==> src/rtl/edge_event_arbiter_pkg.sv <==
// Shared types and the round-robin helper for the edge event arbiter.
package edge_evt_pkg;

  typedef enum logic [1:0] {
    EM_OFF  = 2'b00,
    EM_RISE = 2'b01,
    EM_FALL = 2'b10,
    EM_BOTH = 2'b11
  } edge_mode_e;

  localparam int unsigned RR_MAX_CH = 16;
  localparam int unsigned RR_IDX_W  = 4;

  // Unused upper channels are zero-padded, so a plain mod-16 walk keeps RR order.
  function automatic logic [RR_IDX_W-1:0] rr_pick(input logic [RR_MAX_CH-1:0] pending,
                                                 input logic [RR_IDX_W-1:0]  last);
    logic [RR_IDX_W-1:0] idx;
    logic                found;
    rr_pick = last;
    found   = 1'b0;
    for (int i = 1; i <= RR_MAX_CH; i++) begin
      idx = last + RR_IDX_W'(i);
      if (!found && pending[idx]) begin
        rr_pick = idx;
        found   = 1'b1;
      end else begin
        found   = found;
      end
    end
  endfunction

endpackage

==> src/rtl/edge_event_arbiter_chan.sv <==
// One channel: edge detection, mode qualification, pending/type latch and
// sticky overflow flag.
module edge_evt_chan
  import edge_evt_pkg::*;
(
  input  logic       clk,
  input  logic       reset,
  input  logic       a_i,
  input  edge_mode_e mode_i,
  input  logic       load_i,
  input  logic       clr_ovf_i,
  output logic       pending_o,
  output logic       ptype_o,
  output logic       overflow_o
);

  logic prev_q;
  logic pending_q, pending_d;
  logic ptype_q, ptype_d;
  logic overflow_q, overflow_d;
  logic rise_s, fall_s, qual_s;

  // Edge qualification and next-state for the pending/type/overflow flops
  always_comb begin
    rise_s     = a_i & ~prev_q;
    fall_s     = ~a_i & prev_q;
    pending_d  = pending_q;
    ptype_d    = ptype_q;
    overflow_d = overflow_q;

    case (mode_i)
      EM_OFF:  qual_s = 1'b0;
      EM_RISE: qual_s = rise_s;
      EM_FALL: qual_s = fall_s;
      EM_BOTH: qual_s = rise_s | fall_s;
      default: qual_s = 1'b0;
    endcase

    // A slot being freed this cycle can take the new edge; otherwise oldest wins.
    if (qual_s && (load_i || !pending_q)) begin
      pending_d = 1'b1;
      ptype_d   = rise_s;
    end else if (load_i) begin
      pending_d = 1'b0;
    end else begin
      pending_d = pending_q;
    end

    if (qual_s && pending_q && !load_i) begin
      overflow_d = 1'b1;
    end else if (clr_ovf_i) begin
      overflow_d = 1'b0;
    end else begin
      overflow_d = overflow_q;
    end
  end

  // prev tracks the input even in reset so release never produces an edge
  always_ff @(posedge clk) begin
    prev_q <= a_i;
    if (reset) begin
      pending_q  <= 1'b0;
      ptype_q    <= 1'b0;
      overflow_q <= 1'b0;
    end else begin
      pending_q  <= pending_d;
      ptype_q    <= ptype_d;
      overflow_q <= overflow_d;
    end
  end

  assign pending_o  = pending_q;
  assign ptype_o    = ptype_q;
  assign overflow_o = overflow_q;

endmodule

==> src/rtl/edge_event_arbiter.sv <==
// Per-channel edge detectors feeding a round-robin serializer onto one
// registered valid/ready event port.
module edge_event_arbiter
  import edge_evt_pkg::*;
#(
  parameter int NUM_CH = 4,
  localparam int ID_W  = $clog2(NUM_CH)
) (
  input  logic                clk,
  input  logic                reset,
  input  logic [NUM_CH-1:0]   a_i,
  input  logic [2*NUM_CH-1:0] mode_i,
  output logic                evt_valid_o,
  input  logic                evt_ready_i,
  output logic [ID_W-1:0]     evt_id_o,
  output logic                evt_rise_o,
  output logic [NUM_CH-1:0]   overflow_o,
  input  logic                clr_ovf_i
);

  logic [NUM_CH-1:0]   pend_s;
  logic [NUM_CH-1:0]   ptype_s;
  logic [NUM_CH-1:0]   load_s;
  logic                load_slot_s;
  logic                any_pend_s;
  logic [RR_IDX_W-1:0] pick_s;
  logic [ID_W-1:0]     winner_s;

  logic            valid_q, valid_d;
  logic [ID_W-1:0] id_q, id_d;
  logic            rise_q, rise_d;
  logic [ID_W-1:0] last_q, last_d;

  assign load_slot_s = !valid_q || evt_ready_i;
  assign any_pend_s  = |pend_s;
  assign pick_s      = rr_pick(RR_MAX_CH'(pend_s), RR_IDX_W'(last_q));
  assign winner_s    = ID_W'(pick_s);

  for (genvar c = 0; c < NUM_CH; c++) begin : g_chan
    localparam logic [ID_W-1:0] CID = ID_W'(c);

    assign load_s[c] = load_slot_s && any_pend_s && (winner_s == CID);

    edge_evt_chan u_chan (
      .clk        (clk),
      .reset      (reset),
      .a_i        (a_i[c]),
      .mode_i     (edge_mode_e'(mode_i[2*c +: 2])),
      .load_i     (load_s[c]),
      .clr_ovf_i  (clr_ovf_i),
      .pending_o  (pend_s[c]),
      .ptype_o    (ptype_s[c]),
      .overflow_o (overflow_o[c])
    );
  end

  // Output register next state: load the RR winner in a load slot, else hold
  always_comb begin
    valid_d = valid_q;
    id_d    = id_q;
    rise_d  = rise_q;
    last_d  = last_q;
    if (load_slot_s) begin
      if (any_pend_s) begin
        valid_d = 1'b1;
        id_d    = winner_s;
        rise_d  = ptype_s[winner_s];
        last_d  = winner_s;
      end else begin
        valid_d = 1'b0;
      end
    end else begin
      valid_d = valid_q;
    end
  end

  // Output and round-robin pointer registers; pointer resets so channel 0 goes first
  always_ff @(posedge clk) begin
    if (reset) begin
      valid_q <= 1'b0;
      id_q    <= '0;
      rise_q  <= 1'b0;
      last_q  <= ID_W'(NUM_CH - 1);
    end else begin
      valid_q <= valid_d;
      id_q    <= id_d;
      rise_q  <= rise_d;
      last_q  <= last_d;
    end
  end

  assign evt_valid_o = valid_q;
  assign evt_id_o    = id_q;
  assign evt_rise_o  = rise_q;

endmodule

==> config.mk <==
export PLATFORM = ihp-sg13g2
export DESIGN_NAME = edge_event_arbiter
export DESIGN_NICKNAME = d
export VERILOG_FILES = /design/src/rtl/edge_event_arbiter_pkg.sv /design/src/rtl/edge_event_arbiter_chan.sv /design/src/rtl/edge_event_arbiter.sv
export SDC_FILE = /design/constraint.sdc
export NUM_CORES = 1
export LEC_CHECK = 0
export BUFFER_PORTS_ARGS = -buffer_cell sg13g2_buf_2
export CAP_MARGIN = 5
export CORE_MARGIN = 35
export CORE_UTILIZATION = 55
export CTS_BUF_LIST = sg13g2_buf_16
export DETAILED_ROUTE_END_ITERATION = 6
export GPL_TIMING_DRIVEN = 0
export PLACE_DENSITY = 0.8
export SETUP_SLACK_MARGIN = 0.3
export SYNTH_ARGS = -nofsm -noshare
export SYNTH_HDL_FRONTEND = slang
export SYNTH_SLANG_ARGS = --single-unit
==> constraint.sdc <==
create_clock -name clk -period 2.08 [get_ports clk]
set_clock_uncertainty 0.05 [all_clocks]
set_input_delay 0.416 -clock clk [delete_from_list [all_inputs] [get_ports clk]]
set_output_delay 0.416 -clock clk [all_outputs]
set_load 0.1 [all_outputs]
==> summary.md, run 1 <==
| Metric | Value |
|---|---|
| Status | `complete, no violations` |
| Routed wl Metal3 | `1912 um` |
| Max-slew headroom | `88.86%` |
| Worst-path cell chain | `buf_2, nand2b_2, nor2b_2, buf_1, nand3_1, o21ai_1, o21ai_1` |
| WL final | `4943 um` |
| Overall routing resource usage | `3.788%` |
| Crit path launch type | `input port` |
| Post-route DRC | `0` |
| PD cells | `449.5 nW/um^2` |
| Post-synthesis sequential area ratio | `46.19%` |
| CP Max Fanout | `8` |
| Synth-to-Final Area Change | `26.91%` |
| FF+latch count, synth | `22` |
| Synth top area cells | `dfrbpq_1 (46%), o21ai_1 (7.8%), nand2_1 (4.4%)` |
| Metal4 routed WL | `159 um` |
| Maxcap violations | `0` |
| Worst Path Required | `2.03 ns` |
| CP peak stage delay | `0.22 ns` |
| Final Cell Area | `2961 um^2` |
| CP bufs+invs | `2` |
| Share of Yosys cell area claimed by the top area cell type | `46.19%` |
| Synth Area per Inst | `15.25 um^2` |
| Clock Root Buffer | `buf_16` |
| Inserted Diodes | `0` |
| Synthesis Warnings | `1` |
| Critical path endpoint category | `flop` |
| Worst hold path type | `flop to flop` |
| Count of cell types in the netlist | `26` |
| Share of layout cells above drive strength 1 | `16.83%` |
| Critical path class | `input port to flop` |
| Via density per instance | `5.712` |
| Fmax | `710.6 MHz` |
| RSZ-0062 raised after global routing | `no` |
| Period minus WS final | `1.407 ns` |
| Crit path DAT | `1.36 ns` |
| Clock sink count | `22` |
| Post-CTS resize count | `0` |
| # hold bufs at CTS | `0` |
| Commonest non-fill, non-tap cell in the layout | `buf_2` |
| Synth Cell Area | `2333 um^2` |
| Largest net degree at the start of global routing | `9` |
| Die Area | `18,260 um^2` |
| Setup Viol. Count Final | `0` |
| NumNets Final | `224` |
| Final period util | `67.66%` |
| Worst VDD drop | `0.003670 V` |
| Syn Inst Count | `153` |
| Placed Instance Area | `2723 um^2` |
| Chip Height | `135.1 um` |
| Worst-Margin Slew | `0.2793 ns` |
| CTS Buf Count | `5` |
| Clock latency on the worst-skew pair | `0.13 ns` |
| Clock Pin Slew Worst Setup and Hold Paths | `0.02 ns` |
| Endpoints failing hold | `0` |
| Drt wl/cell | `23.76 um` |
| Starting DRC count in detailed routing | `61` |
| Gpl congestion | `0.4984` |
| Number of detailed-route iterations in the first pass | `4` |
| Cell mode on critical path | `o21ai_1` |
| Top delay family on crit path | `simple AND/OR/NAND/NOR gates` |
| DRT Metal2 WL | `2872 um` |
| First-pass GRT wire length | `7545 um` |
| Post-CTS Setup Bufs | `0` |
| Final Slew Violations | `0` |
| Setup_tns | `0 ns` |
| Commonest cells after routing, fill and taps aside | `buf_2 (25), dfrbpq_1 (22), tiehi (22)` |
| I/O Buffers | `23` |
| Synth area leader | `dfrbpq_1` |
| Vias | `1,188` |
| Grt total ovfl | `0` |
| Hpwl dp | `3929 um` |
| Initial antenna violation count | `0` |
| Num tapcells | `0` |
| Number of H-tree levels | `2` |
| Vias in the first global route | `1,169` |
| Initial core utilization | `59.54%` |
| Chip width | `135.1 um` |
| Max-fanout violation count | `0` |
| Post-route ant nets | `0` |
| Slowest stage cell, crit path | `nand3_1` |
| LEAKAGE | `79.83 nW` |
| Area of the core | `3919 um^2` |
| Max Buffers Root-to-Sink | `2` |
| Num rows | `16` |
| I/O pin count | `24` |
| CTS tree | `built` |
[per-layer routing]
metal   GRT usage, %  part of all wire [%]  vias to the layer above
Metal1             -                     -                      630
Metal2         10.07                    58                      523
Metal3         5.568                    39                       35
Metal4             0                   3.2                        0
Metal5             0                     0                        -
[Yosys cell counts]
library cell   number
nor2b_2             1
and3_1              1
tiehi               1
a21o_1              2
a21oi_1            11
nand2b_1           11
dlygate4sd2_1       1
nand2b_2            2
buf_1               5
and4_1              2
mux2_1              5
buf_2               2
nor4_1              4
inv_1              12
dfrbpq_1           22
nor3_1              4
nand2_1            14
nor2b_1             3
nor4_2              1
o21ai_1            20
nand3b_1            8
nand3_1             7
nor2_1              6
nand4_1             4
or2_1               3
buf_8               1
[final timing paths]
check                              from                     endpoint  slack, ns  depth (start not counted)
max                         evt_ready_i  g_chan[3].u_chan.overflow_o       0.67                          7
min                          evt_rise_o                   evt_rise_o       0.25                          2
max reg2reg  g_chan[1].u_chan.pending_o  g_chan[3].u_chan.overflow_o       0.79                          6
min reg2reg                  evt_rise_o                   evt_rise_o       0.25                          2
[stage by stage]
step	power (mW)	setup slack (ns)	hold WS, ns	util (%)	std cells
3_3_place_gp	0.8321	0.6426	0.2259	68.75	197
6_report	1.331	0.6728	0.2471	75.56	208
4_1_cts	1.333	0.7043	0.2499	75.56	208
3_5_place_dp	0.8423	0.5715	0.2442	69.49	201
2_1_floorplan	0.7858	0.8391	0.2209	-	174
5_1_grt	1.368	0.6262	0.2636	75.56	208
[layout make-up]
type,instances,area [um^2]
Multi-Input combinational cell,109,1090
Sequential cell,22,1078
Fill cell,172,958.0
Timing Repair Buffer,27,237.7
Clock buffer,5,226.8
Tie cell,22,159.7
Buffer,9,92.53
Inverter,12,65.32
Clock inverter,2,10.89
[flip-flops by register name, indices dropped and copies added (netlist names)]
signal	count
evt_rise_o	1
g_chan.u_chan.prev_q	4
evt_id_o	2
last_q	2
evt_valid_o	1
g_chan.u_chan.overflow_o	4
g_chan.u_chan.pending_o	4
g_chan.u_chan.ptype_o	4
[where the power goes]
group          internal (mW)  switching (mW)  total (mW)
Sequential             0.608          0.0197       0.628
Clock                  0.353           0.135       0.487
Combinational         0.0795           0.136       0.216
Total                   1.04           0.291        1.33
[worst reg2reg max path, delay by kind of cell, from the launching register on]
kind                   cells  stage delay, ns
DFF                        1            0.25
and+or+nand+nor            3            0.40
buffers and inverters      1            0.17
AOI/OAI and AO/OA          2            0.30
[cell families after synthesis]
logic type      count (synthesis)  synth area share [%]
flops                          22                 46.19
other cells                     1                0.3110
simple gates                   71                 29.70
buf+inv                        21                 6.765
mux                             5                 3.888
compound gates                 33                 13.14
Note: power is estimated with default switching activity, not from simulation.
==> inputs of run 2 (changes only) <==
CORE_UTILIZATION = 50   (was 55)
PLACE_DENSITY = 0.76   (was 0.8)
clock period = 1.25 ns   (was 2.08 ns; I/O delays follow)
==> run 2 against run 1 <==
Against the previous run:
- via count grew 11%
- largest power group unchanged
- combinational power rose by 110%
- critical path type is now flop to flop
- critical endpoint is now evt_id_o[1]
- power up 74%
- clock-buffer cell count unchanged
- largest cell class unchanged
==> summary.md, run 2 (synthesis results as in run 1) <==
| Metric | Value |
|---|---|
| Via density per instance | `5.502` |
| Final Cell Area | `3291 um^2` |
| Number of detailed-route iterations in the first pass | `4` |
| Worst VDD drop | `0.01627 V` |
| Final period util | `94.18%` |
| RR Startpoint | `g_chan[1].u_chan.pending_o` |
| Power Total | `2.313 mW` |
| Critical path class | `flop to flop` |
| Worst Path Required | `1.21 ns` |
| Worst hold path type | `input port to flop` |
| Cell mode on critical path | `buf_1` |
| Post-route DRC | `0` |
| Die Area | `19,130 um^2` |
| Vias in the first global route | `1,269` |
| Maxcap violations | `0` |
| Grt total ovfl | `0` |
| Clock latency on the worst-skew pair | `0.13 ns` |
| RSZ-0062 raised after global routing | `yes` |
| Number of H-tree levels | `2` |
| First-pass GRT wire length | `8416 um` |
| # hold bufs at CTS | `0` |
| Worst-path cell chain | `nor2b_2, o21ai_1, nand3_1, buf_1, buf_1, buf_2, a21oi_2` |
| I/O pin count | `24` |
| WHS | `0.1742 ns` |
| Status | `complete, no violations` |
| Hpwl dp | `4023 um` |
| Worst-Margin Slew | `0.2269 ns` |
| Endpoints failing hold | `0` |
| Share of layout cells above drive strength 1 | `22.59%` |
| Crit path from | `g_chan[1].u_chan.pending_o` |
| NumNets Final | `254` |
| Fmax | `849.4 MHz` |
| Num rows | `17` |
| CTS tree | `built` |
| Crit path DAT | `1.13 ns` |
| Chip Height | `138.3 um` |
| Max-slew headroom | `90.95%` |
| I/O Buffers | `23` |
| Area of the core | `4380 um^2` |
| Reg2Reg Setup Slack | `0.07 ns` |
| WL final | `5625 um` |
| Critical path endpoint category | `flop` |
| Max-fanout violation count | `0` |
| Overall routing resource usage | `3.890%` |
| Gpl congestion | `0.5003` |
| Slowest stage cell, crit path | `dfrbpq_2` |
| Vias | `1,315` |
| Commonest non-fill, non-tap cell in the layout | `buf_1` |
| HP Start | `a_i[2]` |
| Starting DRC count in detailed routing | `40` |
| Core Util, Final | `75.15%` |
| Crit path launch type | `flop` |
| Synth-to-Final Area Change | `41.06%` |
| Initial core utilization | `53.27%` |
| Largest net degree at the start of global routing | `9` |
| Setup WS post-layout | `0.07274 ns` |
| LEAKAGE | `89.37 nW` |
| PD cells | `702.6 nW/um^2` |
| Chip width | `138.3 um` |
| Top delay family on crit path | `simple AND/OR/NAND/NOR gates` |
| Fill count | `210` |
| Inserted Diodes | `0` |
| Num tapcells | `0` |
| Clock Root Buffer | `buf_16` |
| Period minus WS final | `1.177 ns` |
| Setup Viol. Count Final | `0` |
| Final Slew Violations | `0` |
| CTS Buf Count | `5` |
| Post-route ant nets | `0` |
| Initial antenna violation count | `0` |
| CP bufs+invs | `3` |
| CP Max Fanout | `6` |
| Drt wl/cell | `23.54 um` |
| Clock Pin Slew Worst Setup and Hold Paths | `0.02 ns` |
| Max Buffers Root-to-Sink | `2` |
| CP peak stage delay | `0.21 ns` |
| Commonest cells after routing, fill and taps aside | `buf_1 (33), buf_2 (26), tiehi (22)` |
| Dpl ws | `-0.1039 ns` |
| Placed Instance Area | `2731 um^2` |
| Clock sink count | `22` |
[run 2: worst reg2reg max path, stage by stage (launching register included)]
cell	delay, ns
dfrbpq_2	0.21
nor2b_2	0.11
o21ai_1	0.16
nand3_1	0.20
buf_1	0.11
buf_1	0.07
buf_2	0.08
a21oi_2	0.05
[run 2: timing repair]
item	4_1_cts	5_1_grt
setup buffers	20	10
pin swaps	28	12
setup endpoints to repair	17	17
gates resized for setup	9	9
[run 2: cell type report]
class	instances	area (um^2)	share of cell area, %
tie cells	22	159.7	4.851
repair buffers	57	482.6	14.66
plain buffers	9	121.6	3.694
inverters	12	65.32	1.985
clock buffers	5	226.8	6.891
clock inverters	3	16.33	0.4961
flip-flops and latches	22	1090	33.13
multi-input cells	109	1129	34.29
[run 2: worst paths after layout]
path	to	cells after the start
worst min-delay path	g_chan[2].u_chan.prev_q	1
worst min register to register	evt_rise_o	2
worst max register to register	evt_id_o[1]	7
worst max-delay path	evt_id_o[1]	7
[run 2: power breakdown]
group	switching, mW	internal (mW)
Clock	0.220	0.589
Sequential	0.0348	1.02
Combinational	0.255	0.195
Total	0.510	1.80
[run 2: metal layers]
layer   wire length, um  global-route usage (%)  vias up  share of wire, %
Metal2             3147                   10.97      577                56
Metal3             2162                   5.192       43                38
Metal4              315                       0        0               5.6
Metal1                -                       -      695                 -
Metal5                0                       0        -                 0
[run 2: per-stage QoR]
step,TNS (ns),std cells
2_1_floorplan,0,174
5_1_grt,0,239
3_3_place_gp,-0.006540,197
4_1_cts,0,229
3_5_place_dp,-0.3852,201
6_report,0,239
==> inputs of run 3 (changes only) <==
PLACE_DENSITY = 0.87   (was 0.76)
==> run 3 against run 2 <==
Against the previous run:
- clock power rose by 1%
- first-iteration DRC count increased by 95%
- global-route usage is 0.16 points lower
- die area is the same
- design area shrank 0.94%
- hold slack got worse by 0.0015 ns
- fmax grew 0.73%
- critical path type unchanged
- largest cell class unchanged
- highest routed layer unchanged
==> summary.md, run 3 (synthesis results as in run 1) <==
| Metric | Value |
|---|---|
| Max-fanout violation count | `0` |
| Hpwl dp | `3866 um` |
| Share of layout cells above drive strength 1 | `26.22%` |
| CP Max Fanout | `5` |
| Worst-Margin Slew | `0.2226 ns` |
| Starting DRC count in detailed routing | `78` |
| Clock latency on the worst-skew pair | `0.13 ns` |
| CTS Buf Count | `5` |
| Vias | `1,259` |
| Top delay family on crit path | `simple AND/OR/NAND/NOR gates` |
| Initial core utilization | `53.27%` |
| Placed Instance Area | `2731 um^2` |
| Clock Pin Slew Worst Setup and Hold Paths | `0.02 ns` |
| Worst hold path type | `input port to flop` |
| Number of H-tree levels | `2` |
| Max Used Layer | `Metal4` |
| Setup_tns | `0 ns` |
| CTS tree | `built` |
| Period minus WS final | `1.169 ns` |
| Worst Path Required | `1.22 ns` |
| Commonest cells after routing, fill and taps aside | `buf_2 (28), tiehi (22), o21ai_1 (20)` |
| Final Cell Area | `3260 um^2` |
| Via density per instance | `5.596` |
| Chip Height | `138.3 um` |
| Critical path endpoint category | `flop` |
| Status | `complete, no violations` |
| Die Area | `19,130 um^2` |
| Worst-path cell chain | `buf_2, buf_1, nand3_1, and3_1, buf_8, o21ai_1, mux2_1` |
| Critical path class | `flop to flop` |
| Worst VDD drop | `0.007713 V` |
| Drt wl/cell | `23.99 um` |
| Chip width | `138.3 um` |
| Register Area | `1090 um^2` |
| Clock Root Buffer | `buf_16` |
| Gpl congestion | `0.5199` |
| Max Buffers Root-to-Sink | `2` |
| PD cells | `713.8 nW/um^2` |
| CP bufs+invs | `3` |
| Maxcap violations | `0` |
| Synth-to-Final Area Change | `39.74%` |
| Commonest non-fill, non-tap cell in the layout | `buf_2` |
| WL final | `5398 um` |
| I/O Buffers | `23` |
| Num rows | `17` |
| Multi-input gate area | `1145 um^2` |
| WHS | `0.1727 ns` |
| # hold bufs at CTS | `0` |
| Crit path DAT | `1.13 ns` |
| Metal4 routed WL | `248 um` |
| Area of the core | `4380 um^2` |
| Fmax | `855.6 MHz` |
| RSZ-0062 raised after global routing | `yes` |
| Number of detailed-route iterations in the first pass | `4` |
| Largest net degree at the start of global routing | `9` |
| Power Total | `2.327 mW` |
| DRT Metal2 WL | `2987 um` |
| I/O pin count | `24` |
| Endpoints failing hold | `0` |
| Initial antenna violation count | `0` |
| Max-slew headroom | `91.12%` |
| First-pass GRT wire length | `8164 um` |
| Final period util | `93.50%` |
| Final Slew Violations | `0` |
| CP peak stage delay | `0.21 ns` |
| Num tapcells | `0` |
| Post-route ant nets | `0` |
| Slowest stage cell, crit path | `dfrbpq_2` |
| Vias in the first global route | `1,258` |
| Routed wl Metal3 | `2163 um` |
| Inserted Diodes | `0` |
| LEAKAGE | `94.04 nW` |
| Post-route DRC | `0` |
| Fill count | `195` |
| Clock sink count | `22` |
| Core Util, Final | `74.44%` |
| NumNets Final | `240` |
| Grt total ovfl | `0` |
| Overall routing resource usage | `3.727%` |
| Setup Viol. Count Final | `0` |
| Crit path launch type | `flop` |
==> run 3: path summary, 6_finish.rpt <==
path | from | endpoint | slack [ns] | cells past startpoint
setup / recovery | g_chan[1].u_chan.pending_o | g_chan[1].u_chan.ptype_o | 0.08 | 7
hold / removal | a_i[3] | g_chan[3].u_chan.prev_q | 0.17 | 1
setup reg to reg | g_chan[1].u_chan.pending_o | g_chan[1].u_chan.ptype_o | 0.08 | 7
hold reg to reg | evt_rise_o | evt_rise_o | 0.23 | 2
==> run 3: worst reg2reg max path, stage delays in order, from the launching register on <==
cell and delay (ns):
dfrbpq_2 0.21, buf_2 0.09, buf_1 0.06, nand3_1 0.12
and3_1 0.13, buf_8 0.09, o21ai_1 0.11, mux2_1 0.19
==> run 3: where the power goes <==
group          internal, mW  switching (mW)
clock                 0.589           0.228
combinational         0.205           0.252
sequential             1.02          0.0347
total                  1.81           0.515
==> run 3: what timing repair did <==
action | CTS | global route
resized for setup | 15 | 9
pin swaps | 25 | 15
endpoints found under the setup margin | 17 | 17
setup buffers | 13 | 3
==> run 3: layer usage <==
metal,up-vias,GRT usage (%)
Metal3,44,5.719
Metal1,664,-
Metal5,-,0
Metal4,0,0.04591
Metal2,551,9.527
==> run 3: per-stage QoR <==
step	instances	worst slack (ns)
2_1_floorplan	174	0.1536
3_3_place_gp	197	-0.03537
3_5_place_dp	201	-0.1419
4_1_cts	222	0.1186
5_1_grt	225	0.04197
6_report	225	0.08123
==> run 3: area by class of cell <==
cell class	instances	share of cell area, %
Clock buffer	5	6.956
Clock inverter	3	0.5008
Tie cell	22	4.897
Inverter	12	2.003
Sequential cell	22	33.44
Buffer	9	3.728
Timing Repair Buffer	43	13.36
Multi-Input combinational cell	109	35.11
